`config.mk`:
```
export PLATFORM = ihp-sg13g2
export DESIGN_NAME = pipeline_ctrl
export DESIGN_NICKNAME = d
export VERILOG_FILES = /design/src/rtl/pipeline_ctrl.sv
export SDC_FILE = /design/constraint.sdc
export NUM_CORES = 1
export LEC_CHECK = 0
export ABC_AREA = 1
export BUFFER_PORTS_ARGS = -buffer_cell sg13g2_buf_2
export CAP_MARGIN = 20
export CORE_UTILIZATION = 45
export DETAILED_ROUTE_END_ITERATION = 10
export PLACE_DENSITY_LB_ADDON = 0.12
export SYNTH_ARGS = -nofsm -noshare
export SYNTH_HDL_FRONTEND = slang
export SYNTH_SLANG_ARGS = --single-unit
```
`constraint.sdc`:
```
create_clock -name clk -period 5.75 [get_ports clk]
set_input_delay 0.2875 -clock clk [delete_from_list [all_inputs] [get_ports clk]]
set_output_delay 0.2875 -clock clk [all_outputs]
set_load 0.1 [all_outputs]
```
`src/rtl/pipeline_ctrl.sv`:
```
// Hazard and sequencing controller for the five-stage pipeline: stall/flush control,
// mul/div occupancy FSM and a saturating stall-cycle counter.
module pipeline_ctrl #(
    parameter int unsigned MD_LATENCY = 32
) (
    input  logic        clk,
    input  logic        rst,
    input  logic [4:0]  rsD,
    input  logic [4:0]  rtD,
    input  logic        useRtD,
    input  logic        branchD,
    input  logic        branch_takenD,
    input  logic        jumpD,
    input  logic [4:0]  writeRegE,
    input  logic [4:0]  writeRegM,
    input  logic        Regfile_weE,
    input  logic        memToRegE,
    input  logic        memToRegM,
    input  logic        md_startE,
    input  logic        dmem_stall,
    output logic        stallF,
    output logic        stallD,
    output logic        stallE,
    output logic        stallM,
    output logic        flushD,
    output logic        flushE,
    output logic        flushM,
    output logic        md_busy,
    output logic        md_done,
    output logic [31:0] stall_cycles
);

    // state   | meaning
    // RUN     | no mul/div op in flight
    // MD_WAIT | mul/div op occupying EX, md_cnt counting down to the done cycle
    typedef enum logic {
        RUN     = 1'b0,
        MD_WAIT = 1'b1
    } state_t;

    localparam logic [7:0] LP_MD_INIT = 8'(MD_LATENCY - 1);

    state_t      r_state;
    state_t      w_state_nxt;
    logic [7:0]  r_md_cnt;
    logic [7:0]  w_md_cnt_nxt;
    logic [31:0] r_stall_cycles;

    logic w_match_e;
    logic w_match_m;
    logic w_load_use;
    logic w_br_haz;
    logic w_md_hold;

    always_comb begin
        w_match_e  = Regfile_weE && (writeRegE != 5'd0) &&
                     ((writeRegE == rsD) || (useRtD && (writeRegE == rtD)));
        w_match_m  = memToRegM && (writeRegM != 5'd0) &&
                     ((writeRegM == rsD) || (useRtD && (writeRegM == rtD)));
        w_load_use = memToRegE && w_match_e;
        w_br_haz   = branchD && (w_match_e || w_match_m);
        w_md_hold  = ((r_state == RUN) && md_startE) ||
                     ((r_state == MD_WAIT) && (r_md_cnt != 8'd0));
    end

    always_ff @(posedge clk or negedge rst) begin
        if (!rst) begin
            r_state  <= RUN;
            r_md_cnt <= 8'd0;
        end else begin
            r_state  <= w_state_nxt;
            r_md_cnt <= w_md_cnt_nxt;
        end
    end

    // The functional unit keeps counting through memory waits; only the exit waits.
    always_comb begin
        w_state_nxt  = r_state;
        w_md_cnt_nxt = r_md_cnt;
        md_done      = 1'b0;
        case (r_state)
            RUN: begin
                if (md_startE && !dmem_stall) begin
                    w_state_nxt  = MD_WAIT;
                    w_md_cnt_nxt = LP_MD_INIT;
                end
            end
            MD_WAIT: begin
                if (r_md_cnt != 8'd0) begin
                    w_md_cnt_nxt = r_md_cnt - 8'd1;
                end else if (!dmem_stall) begin
                    md_done     = 1'b1;
                    w_state_nxt = RUN;
                end
            end
            default: w_state_nxt = RUN;
        endcase
    end

    always_comb begin
        stallF = 1'b0;
        stallD = 1'b0;
        stallE = 1'b0;
        stallM = 1'b0;
        flushD = 1'b0;
        flushE = 1'b0;
        flushM = 1'b0;
        if (dmem_stall) begin
            stallF = 1'b1;
            stallD = 1'b1;
            stallE = 1'b1;
            stallM = 1'b1;
        end else if (w_md_hold) begin
            stallF = 1'b1;
            stallD = 1'b1;
            stallE = 1'b1;
            flushM = 1'b1;
        end else if (w_load_use || w_br_haz) begin
            stallF = 1'b1;
            stallD = 1'b1;
            flushE = 1'b1;
        end else if (branch_takenD || jumpD) begin
            flushD = 1'b1;
        end
    end

    always_ff @(posedge clk or negedge rst) begin
        if (!rst) begin
            r_stall_cycles <= 32'd0;
        end else if (stallD && (r_stall_cycles != 32'hFFFF_FFFF)) begin
            r_stall_cycles <= r_stall_cycles + 32'd1;
        end
    end

    assign md_busy      = (r_state == MD_WAIT);
    assign stall_cycles = r_stall_cycles;

endmodule

```
==> results.toml, run 1 <==
[outcome]
status = "complete, no violations"

[placement]
gp_congestion = 0.570
placed_cells = 409
hpwlAfterDp_mm = 7.39
portBuffers = 71

[yosys]
seq_area_frac_synth_pct = 43.1
yosys.area.top_type = "dfrbpq_1"
synth-seq-cells = 41
synth.area.top_cells = "dfrbpq_1 (43%), nand2_1 (12%), nand3_1 (7.6%), xnor2_1 (7.5%), inv_1 (5.1%)"
syn_area_per_cell_um2 = 14.0
synth_cell_type_count = 22
synthFlopType = "dfrbpq_1"
syn_nets = 363
syn_inst = 332
yosys.area.top_type_share_pct = 43.1
syn_area_um2 = 4660
synth_warnings = 1

[cts]
cts.path.max_buffers = 2
cts_resized = 0
clkSlewWorstSetupHoldPaths_ns = 0.05
holdBufCountCts = 0
numCtsBuffers = 9
post-cts-setup-buffer-count = 0
cts_tree = "done"
h-tree-depth = 3
clk_latency_ns = 0.23
cts.sink_count = 41
root_buffer = "buf_4"

[floorplanning]
die_w_um = 137
rows = 26
coreArea_um2 = 9950
die_h_um = 137
nWellTaps = 0
io_pins = 72
start_util_pct = 46.8
die_area_um2 = 18700

[sta]
fin_setup_tns_ns = 0
period_share_pct = 55.1
slew_viol_final = 0
skew_ns = 0.00678
drv_fanout = 0
fin_hold_ws_ns = 0.265
fmax_ghz = 0.315
min_period_ns = 3.17
tightest_slew_ns = 0.314
slew_headroom_pct = 87.5
finalSetupViolCount = 0
finalHoldViolations = 0
rsz0062_at_grt = "false"

[hold_path]
hp-class = "input pin to async pin"

[setup_path]
criticalPathCategory = "flip-flop to flip-flop"
critical_path.cell_chain = "nand2_2, nor3_2, nand4_1, nor3_2, nand4_1, nor3_2, nand4_1, nor3_2, nand4_1, nor3_2, nand3_1, nor3_2, nand3_1, nand2_2, buf_1, buf_1, nand2_1, nand2_1"
cp_num_buf_inv = 2
worstPathArrival_ns = 3.29
cp_num_cells = 18
worstSetupEndpointType = "flip-flop"
cp_slowest_cell = "nand3_1"
startpoint_type = "flip-flop"
cp_max_fo = 8
critPathMaxStageDelay_ns = 0.30
cp_top_family = "simple AND/OR/NAND/NOR gates"
cp_common_cell = "nor3_2"
rr_worst_depth = 18
crit_required_ns = 5.87

[global_route]
grt_pass1_wl_mm = 15.0
grt_antenna_before_repair = 0
grt_util_all_layers_pct = 7.20
grt_max_degree = 9
grt_pass1_vias = 2524
grt_overflow = 0

[routing]
wl_metal2_mm = 4.81
antenna_left = 0
routed.top_layer = "Metal5"
drt_iter0_drc = 109
wl_metal4_um = 173
metal3_length_mm = 4.13
routedWlPerCell_um = 21.5
firstDrtPassIters = 4
vias = 2366
drcViolationCount = 0
viasPerCell = 5.57
totalWireLength_mm = 9.12

[layout]
drive_gt1_share_pct = 20.9
diodes = 0
nets = 451
layout_common_cells = "nand2_1 (76), buf_2 (71), inv_1 (51)"
fin_cells = 425
final_util_pct = 54.9
synthToLayoutAreaGrowth_pct = 17.2
mostFrequentLayoutCell = "nand2_1"

[pwr]
p_sw_mw = 0.272
ir_drop_uv = 2540
p_leak_nw = 304
power.internal_mw = 0.589
p_total_mw = 0.861
p_clk_share_pct = 15.1
p_per_area_nw_per_um2 = 158
comb_power_share_pct = 28.2
seqPwrFrac_pct = 56.8
p_sw_share_pct = 31.6

[job]
cap_violations = 0
[power by group through the flow]
stage / clock network, mW / logic [mW] / registers [mW]
finish: 0.130 / 0.242 / 0.488
global route: 0.147 / 0.263 / 0.494
global placement: 0 / 0.241 / 0.492
floorplan: 0 / 0.105 / 0.575
detailed placement: 0 / 0.244 / 0.493
CTS: 0.133 / 0.245 / 0.489
[routing by layer]
metal / up-vias / track usage [%]
Metal3: 30 / 11.7
Metal1: 1290 / -
Metal5: - / 0
Metal2: 1042 / 17.7
Metal4: 4 / 0.0760
[per-stage QoR]
| stage | cell area (um2) | setup WS, ns |
|---|---|---|
| floorplan | 4660 | 2.51 |
| global placement | 5290 | 2.76 |
| detailed placement | 5290 | 2.56 |
| CTS | 5460 | 2.54 |
| global route | 5460 | 2.19 |
| finish | 5460 | 2.58 |
[flip-flops by register name, indices dropped and copies added (netlist names)]
register      count
r_md_cnt          8
md_busy           1
stall_cycles     32
[synth_stat cells, types with 4 or more instances]
master / count
o21ai_1: 15
nand4_1: 13
a21oi_1: 7
buf_2: 4
nor3_1: 7
nor2b_1: 4
buf_1: 5
inv_1: 44
nor3_2: 7
xnor2_1: 24
xor2_1: 13
nand2_1: 76
nor2_1: 17
a22oi_1: 4
nand3_1: 39
dfrbpq_1: 41
[cells by family (layout without fill, tap and decap cells)]
family          after synthesis  count (layout)  synth area share (%)
buf+inv                      56             149                  8.21
simple gates                168             168                  30.8
flops                        41              41                  43.1
compound gates               30              30                  6.42
xor+xnor                     37              37                  11.5
[area by class of cell]
cell class	instances	area (um2)
clock buffer	9	131
clock inverter	7	38.1
fill	582	4490
inverter	44	240
multi-input combinational	235	2270
sequential	41	2010
timing repair buffer	89	775
[worst paths after layout]
check	endpoint	from	slack, ns
worst max-delay path	stall_cycles[12]	stall_cycles[0]	2.58
worst min-delay path	r_md_cnt[1]	rst	0.26
worst max register to register	stall_cycles[12]	stall_cycles[0]	2.58
worst min register to register	r_md_cnt[7]	r_md_cnt[7]	0.28
max in group asynchronous	stall_cycles[13]	rst	4.60
min in group clk	r_md_cnt[7]	r_md_cnt[7]	0.28
Power figures use the tool's default switching activity.
==> run 2: changes to the inputs <==
==> constraint.sdc (replaced) <==
create_clock -name clk -period 3 [get_ports clk]
set_input_delay 0.15 -clock clk [delete_from_list [all_inputs] [get_ports clk]]
set_output_delay 0.15 -clock clk [all_outputs]
set_load 0.1 [all_outputs]
==> run 2 against run 1 <==
Clock skew shrank 0.0014 ns. Sequential share of layout area shrank 0.55 points. Count of clock-buffer cells in the layout stayed put. Critical endpoint is now stall_cycles[29].
==> results.toml, run 2 (synthesized netlist as in run 1, its figures left out) <==
[outcome]
status = "complete, no violations"

[global_route]
grt_pass1_wl_mm = 14.7
grt_util_all_layers_pct = 7.05
grt_overflow = 0
grt_pass1_vias = 2464
grt_antenna_before_repair = 0
grt_max_degree = 9

[layout]
diodes = 0
synthToLayoutAreaGrowth_pct = 19.4
nets = 463
fin_area_um2 = 5570
mostFrequentLayoutCell = "nand2_1"
drive_gt1_share_pct = 22.2
largest_reg_flops = 32
layout_common_cells = "nand2_1 (76), buf_2 (74), inv_1 (51)"

[floorplanning]
nWellTaps = 0
rows = 26
die_h_um = 137
coreArea_um2 = 9950
die_area_um2 = 18700
start_util_pct = 46.8
io_pins = 72
die_w_um = 137

[sta]
fmax_ghz = 0.353
period_share_pct = 94.3
min_period_ns = 2.83
finalSetupViolCount = 0
fin_ws_ns = 0.170
slew_headroom_pct = 90.6
slew_viol_final = 0
drv_fanout = 0
skew_ns = 0.00540
tightest_slew_ns = 0.235
finalHoldViolations = 0
fin_hold_ws_ns = 0.144

[setup_path]
r2r_slack_ns = 0.17
worstSetupEndpointType = "flip-flop"
crit_required_ns = 3.11
worstPathArrival_ns = 2.94
startpoint_type = "flip-flop"
critical_path.cell_chain = "nand2_2, nor3_2, nand4_1, nor3_2, nand4_1, nor3_2, nand4_1, nor3_2, nand4_1, nor3_2, nand3_1, nor3_2, nand3_1, buf_2, buf_1, buf_2, nand3_1, nand2_1"
cp_common_cell = "nor3_2"
cp_max_fo = 7
criticalPathCategory = "flip-flop to flip-flop"
cp_slowest_cell = "dfrbpq_2"
critPathMaxStageDelay_ns = 0.23

[cts]
root_buffer = "buf_4"
cts.sink_count = 41
numCtsBuffers = 9
clk_latency_ns = 0.23
clkSlewWorstSetupHoldPaths_ns = 0.05
cts.path.max_buffers = 2
h-tree-depth = 3
cts_tree = "done"

[routing]
wl_metal4_um = 215
metal3_length_mm = 4.23
vias = 2459
drcViolationCount = 0
firstDrtPassIters = 4
viasPerCell = 5.63
antenna_left = 0
totalWireLength_mm = 9.44
drt_iter0_drc = 109
wl_metal2_mm = 4.99
routedWlPerCell_um = 21.6

[placement]
gp_congestion = 0.572
placed_cell_area_um2 = 5320
portBuffers = 71
preCtsSetupSlack_ns = 0.140
hpwlAfterDp_mm = 7.45

[job]
cap_violations = 0

[pwr]
ir_drop_uv = 5410
p_per_area_nw_per_um2 = 298
p_total_mw = 1.66
p_leak_nw = 297

[hold_path]
hp-class = "input pin to async pin"
run 2: power breakdown:
group          switching [mW]  internal, mW  total, mW
sequential             0.0600         0.881      0.941
combinational           0.331         0.136      0.467
clock                   0.133         0.117      0.251
run 2: worst paths after layout:
| path | startpoint | to | depth (start not counted) |
|---|---|---|---|
| worst max-delay path | stall_cycles[0] | stall_cycles[29] | 18 |
| worst min-delay path | rst | r_md_cnt[5] | 1 |
| worst max register to register | stall_cycles[0] | stall_cycles[29] | 18 |
| worst min register to register | r_md_cnt[7] | r_md_cnt[7] | 2 |
| max in group asynchronous | rst | stall_cycles[30] | 4 |
| min in group clk | dmem_stall | md_busy | 3 |
run 2: critical path: cells and delay by family (launching register included):
kind	cells	cell delay, ns
AND/OR/NAND/NOR	15	2.15
buffers and inverters	3	0.34
flip-flops	1	0.23
run 2: area by class of cell:
type / count / area [um2]
clock buffer: 9 / 131
clock inverter: 7 / 38.1
fill: 583 / 4390
inverter: 44 / 240
multi-input combinational: 235 / 2280
sequential: 41 / 2020
timing repair buffer: 101 / 867
run 2: stage by stage:
stage	TNS, ns	utilization, %	instances
floorplan	0	-	332
global placement	0	53.4	412
detailed placement	0	53.4	412
CTS	0	55.1	428
global route	-0.412	55.9	437
finish	0	55.9	437
run 2: per-layer routing:
layer | GRT usage (%) | share of wire (%)
Metal4 | 0.127 | 2.3
Metal2 | 17.6 | 53
Metal5 | 0 | 0
Metal3 | 11.2 | 45
run 2: repair_timing:
action	CTS	global route
hold buffers	0	0
setup buffers	0	9
resized for setup	0	7
endpoints found under the setup margin	0	30
==> run 3: changes to the inputs <==
--- a/config.mk
+++ b/config.mk
@@ -8,7 +8,7 @@
 export ABC_AREA = 1
 export BUFFER_PORTS_ARGS = -buffer_cell sg13g2_buf_2
 export CAP_MARGIN = 20
-export CORE_UTILIZATION = 45
+export CORE_UTILIZATION = 54
 export DETAILED_ROUTE_END_ITERATION = 10
 export PLACE_DENSITY_LB_ADDON = 0.12
 export SYNTH_ARGS = -nofsm -noshare
==> run 3 against run 2 <==
Combinational power is essentially flat. Register-to-register slack gained 0.12 ns. Worst hold slack gained 0.0076 ns. Routed wire length shrank 5.4%. Final cell count shrank 1.8%. Die area shrank 13%. Maximum frequency grew 4.3%. Largest cell class unchanged.
==> results.toml, run 3 (synthesized netlist as in run 1, its figures left out) <==
[placement]
gp_congestion = 0.556
preCtsSetupSlack_ns = 0.259
placed_cells = 412
portBuffers = 71
hpwlAfterDp_mm = 7.19

[cts]
holdBufCountCts = 0
clkSlewWorstSetupHoldPaths_ns = 0.05
h-tree-depth = 3
cts.path.max_buffers = 2
cts_tree = "done"
root_buffer = "buf_4"
clk_latency_ns = 0.23
numCtsBuffers = 9
cts.sink_count = 41
cts_resized = 0

[layout]
nets = 455
largest_reg_flops = 32
fin_cells = 429
mostFrequentLayoutCell = "nand2_1"
diodes = 0
drive_gt1_share_pct = 21.0
synthToLayoutAreaGrowth_pct = 17.9
layout_common_cells = "nand2_1 (76), buf_2 (71), inv_1 (51)"

[pwr]
p_per_area_nw_per_um2 = 299
ir_drop_uv = 4440
p_total_mw = 1.65
p_leak_nw = 211

[global_route]
grt_overflow = 0
use_metal2_pct = 19.9
metal3_usage_pct = 12.0
grt_antenna_before_repair = 0
grt_max_degree = 9
grt.busiest_layer = "Metal2"
grt_pass1_wl_mm = 14.2
grt_use_metal4_pct = 0
grt_pass1_vias = 2420
grt_util_all_layers_pct = 7.74

[sta]
fin_setup_tns_ns = 0
tightest_slew_ns = 0.267
skew_ns = 0.00435
period_share_pct = 90.4
drv_fanout = 0
fmax_ghz = 0.369
rsz0062_at_grt = "false"
finalHoldViolations = 0
min_period_ns = 2.71
finalSetupViolCount = 0
slew_viol_final = 0
fin_hold_ws_ns = 0.151
fin_ws_ns = 0.287
slew_headroom_pct = 89.4

[setup_path]
worstPathArrival_ns = 2.83
startpoint_type = "flip-flop"
criticalPathCategory = "flip-flop to flip-flop"
cp_max_fo = 8
critical_path.cell_chain = "nand2_2, nor3_2, nand4_1, nor3_2, nand4_1, nor3_2, nand4_1, nor3_2, nand4_1, nor3_2, nand3_1, nor3_2, nand3_1, buf_1, buf_1, nand3_1, nand2_1"
cp_common_cell = "nor3_2"
worstSetupEndpointType = "flip-flop"
cp_slowest_cell = "dfrbpq_1"
crit_required_ns = 3.12
rr_worst_depth = 17
critPathMaxStageDelay_ns = 0.24

[floorplanning]
rows = 24
die_area_um2 = 16400
die_h_um = 128
coreArea_um2 = 8400
die_w_um = 128
io_pins = 72
start_util_pct = 55.5
nWellTaps = 0

[routing]
viasPerCell = 5.58
drcViolationCount = 0
vias = 2394
routedWlPerCell_um = 20.8
antenna_left = 0
firstDrtPassIters = 4
totalWireLength_mm = 8.93
drt_iter0_drc = 121

[job]
cap_violations = 0

[hold_path]
hold_path_depth = 3
hp-class = "input pin to flip-flop"

[outcome]
status = "complete, no violations"
-- run 3: final cells by class --
type	count	area (um2)
clock buffer	9	131
clock inverter	7	38.1
fill	432	2910
inverter	44	240
multi-input combinational	235	2280
sequential	41	2010
timing repair buffer	93	804
-- run 3: timing repair --
action / CTS / global route
hold endpoints to repair: 0 / 0
endpoints found under the setup margin: 0 / 30
setup buffers: 0 / 1
-- run 3: where the power goes --
group | switching [mW] | total [mW] | internal, mW
logic | 0.328 | 0.464 | 0.135
clock network | 0.128 | 0.246 | 0.117
registers | 0.0600 | 0.936 | 0.876
total | 0.517 | 1.65 | 1.13
-- run 3: worst paths after layout --
check,endpoint,start,slack [ns]
min in group asynchronous,r_md_cnt[6],rst,0.16
worst max register to register,stall_cycles[19],stall_cycles[0],0.29
worst min-delay path,md_busy,dmem_stall,0.15
max in group asynchronous,stall_cycles[28],rst,2.29
worst min register to register,r_md_cnt[7],r_md_cnt[7],0.29
worst max-delay path,stall_cycles[19],stall_cycles[0],0.29
-- run 3: per-layer routing --
layer / part of all wire (%) / wire [um]
Metal3: 45 / 3990
Metal5: 0 / 0
Metal2: 52 / 4660
Metal4: 3.1 / 281
-- run 3: stage by stage --
stage	util [%]	cell area, um2
2_1_floorplan	-	4670
3_3_place_gp	63.3	5320
3_5_place_dp	63.3	5320
6_report	65.4	5500
5_1_grt	65.4	5500
4_1_cts	65.3	5490
-- run 3: critical path: cells and delay by family (launching register included) --
kind | cells | cell delay [ns]
simple gates | 15 | 2.07
flops | 1 | 0.24
buf+inv | 2 | 0.30
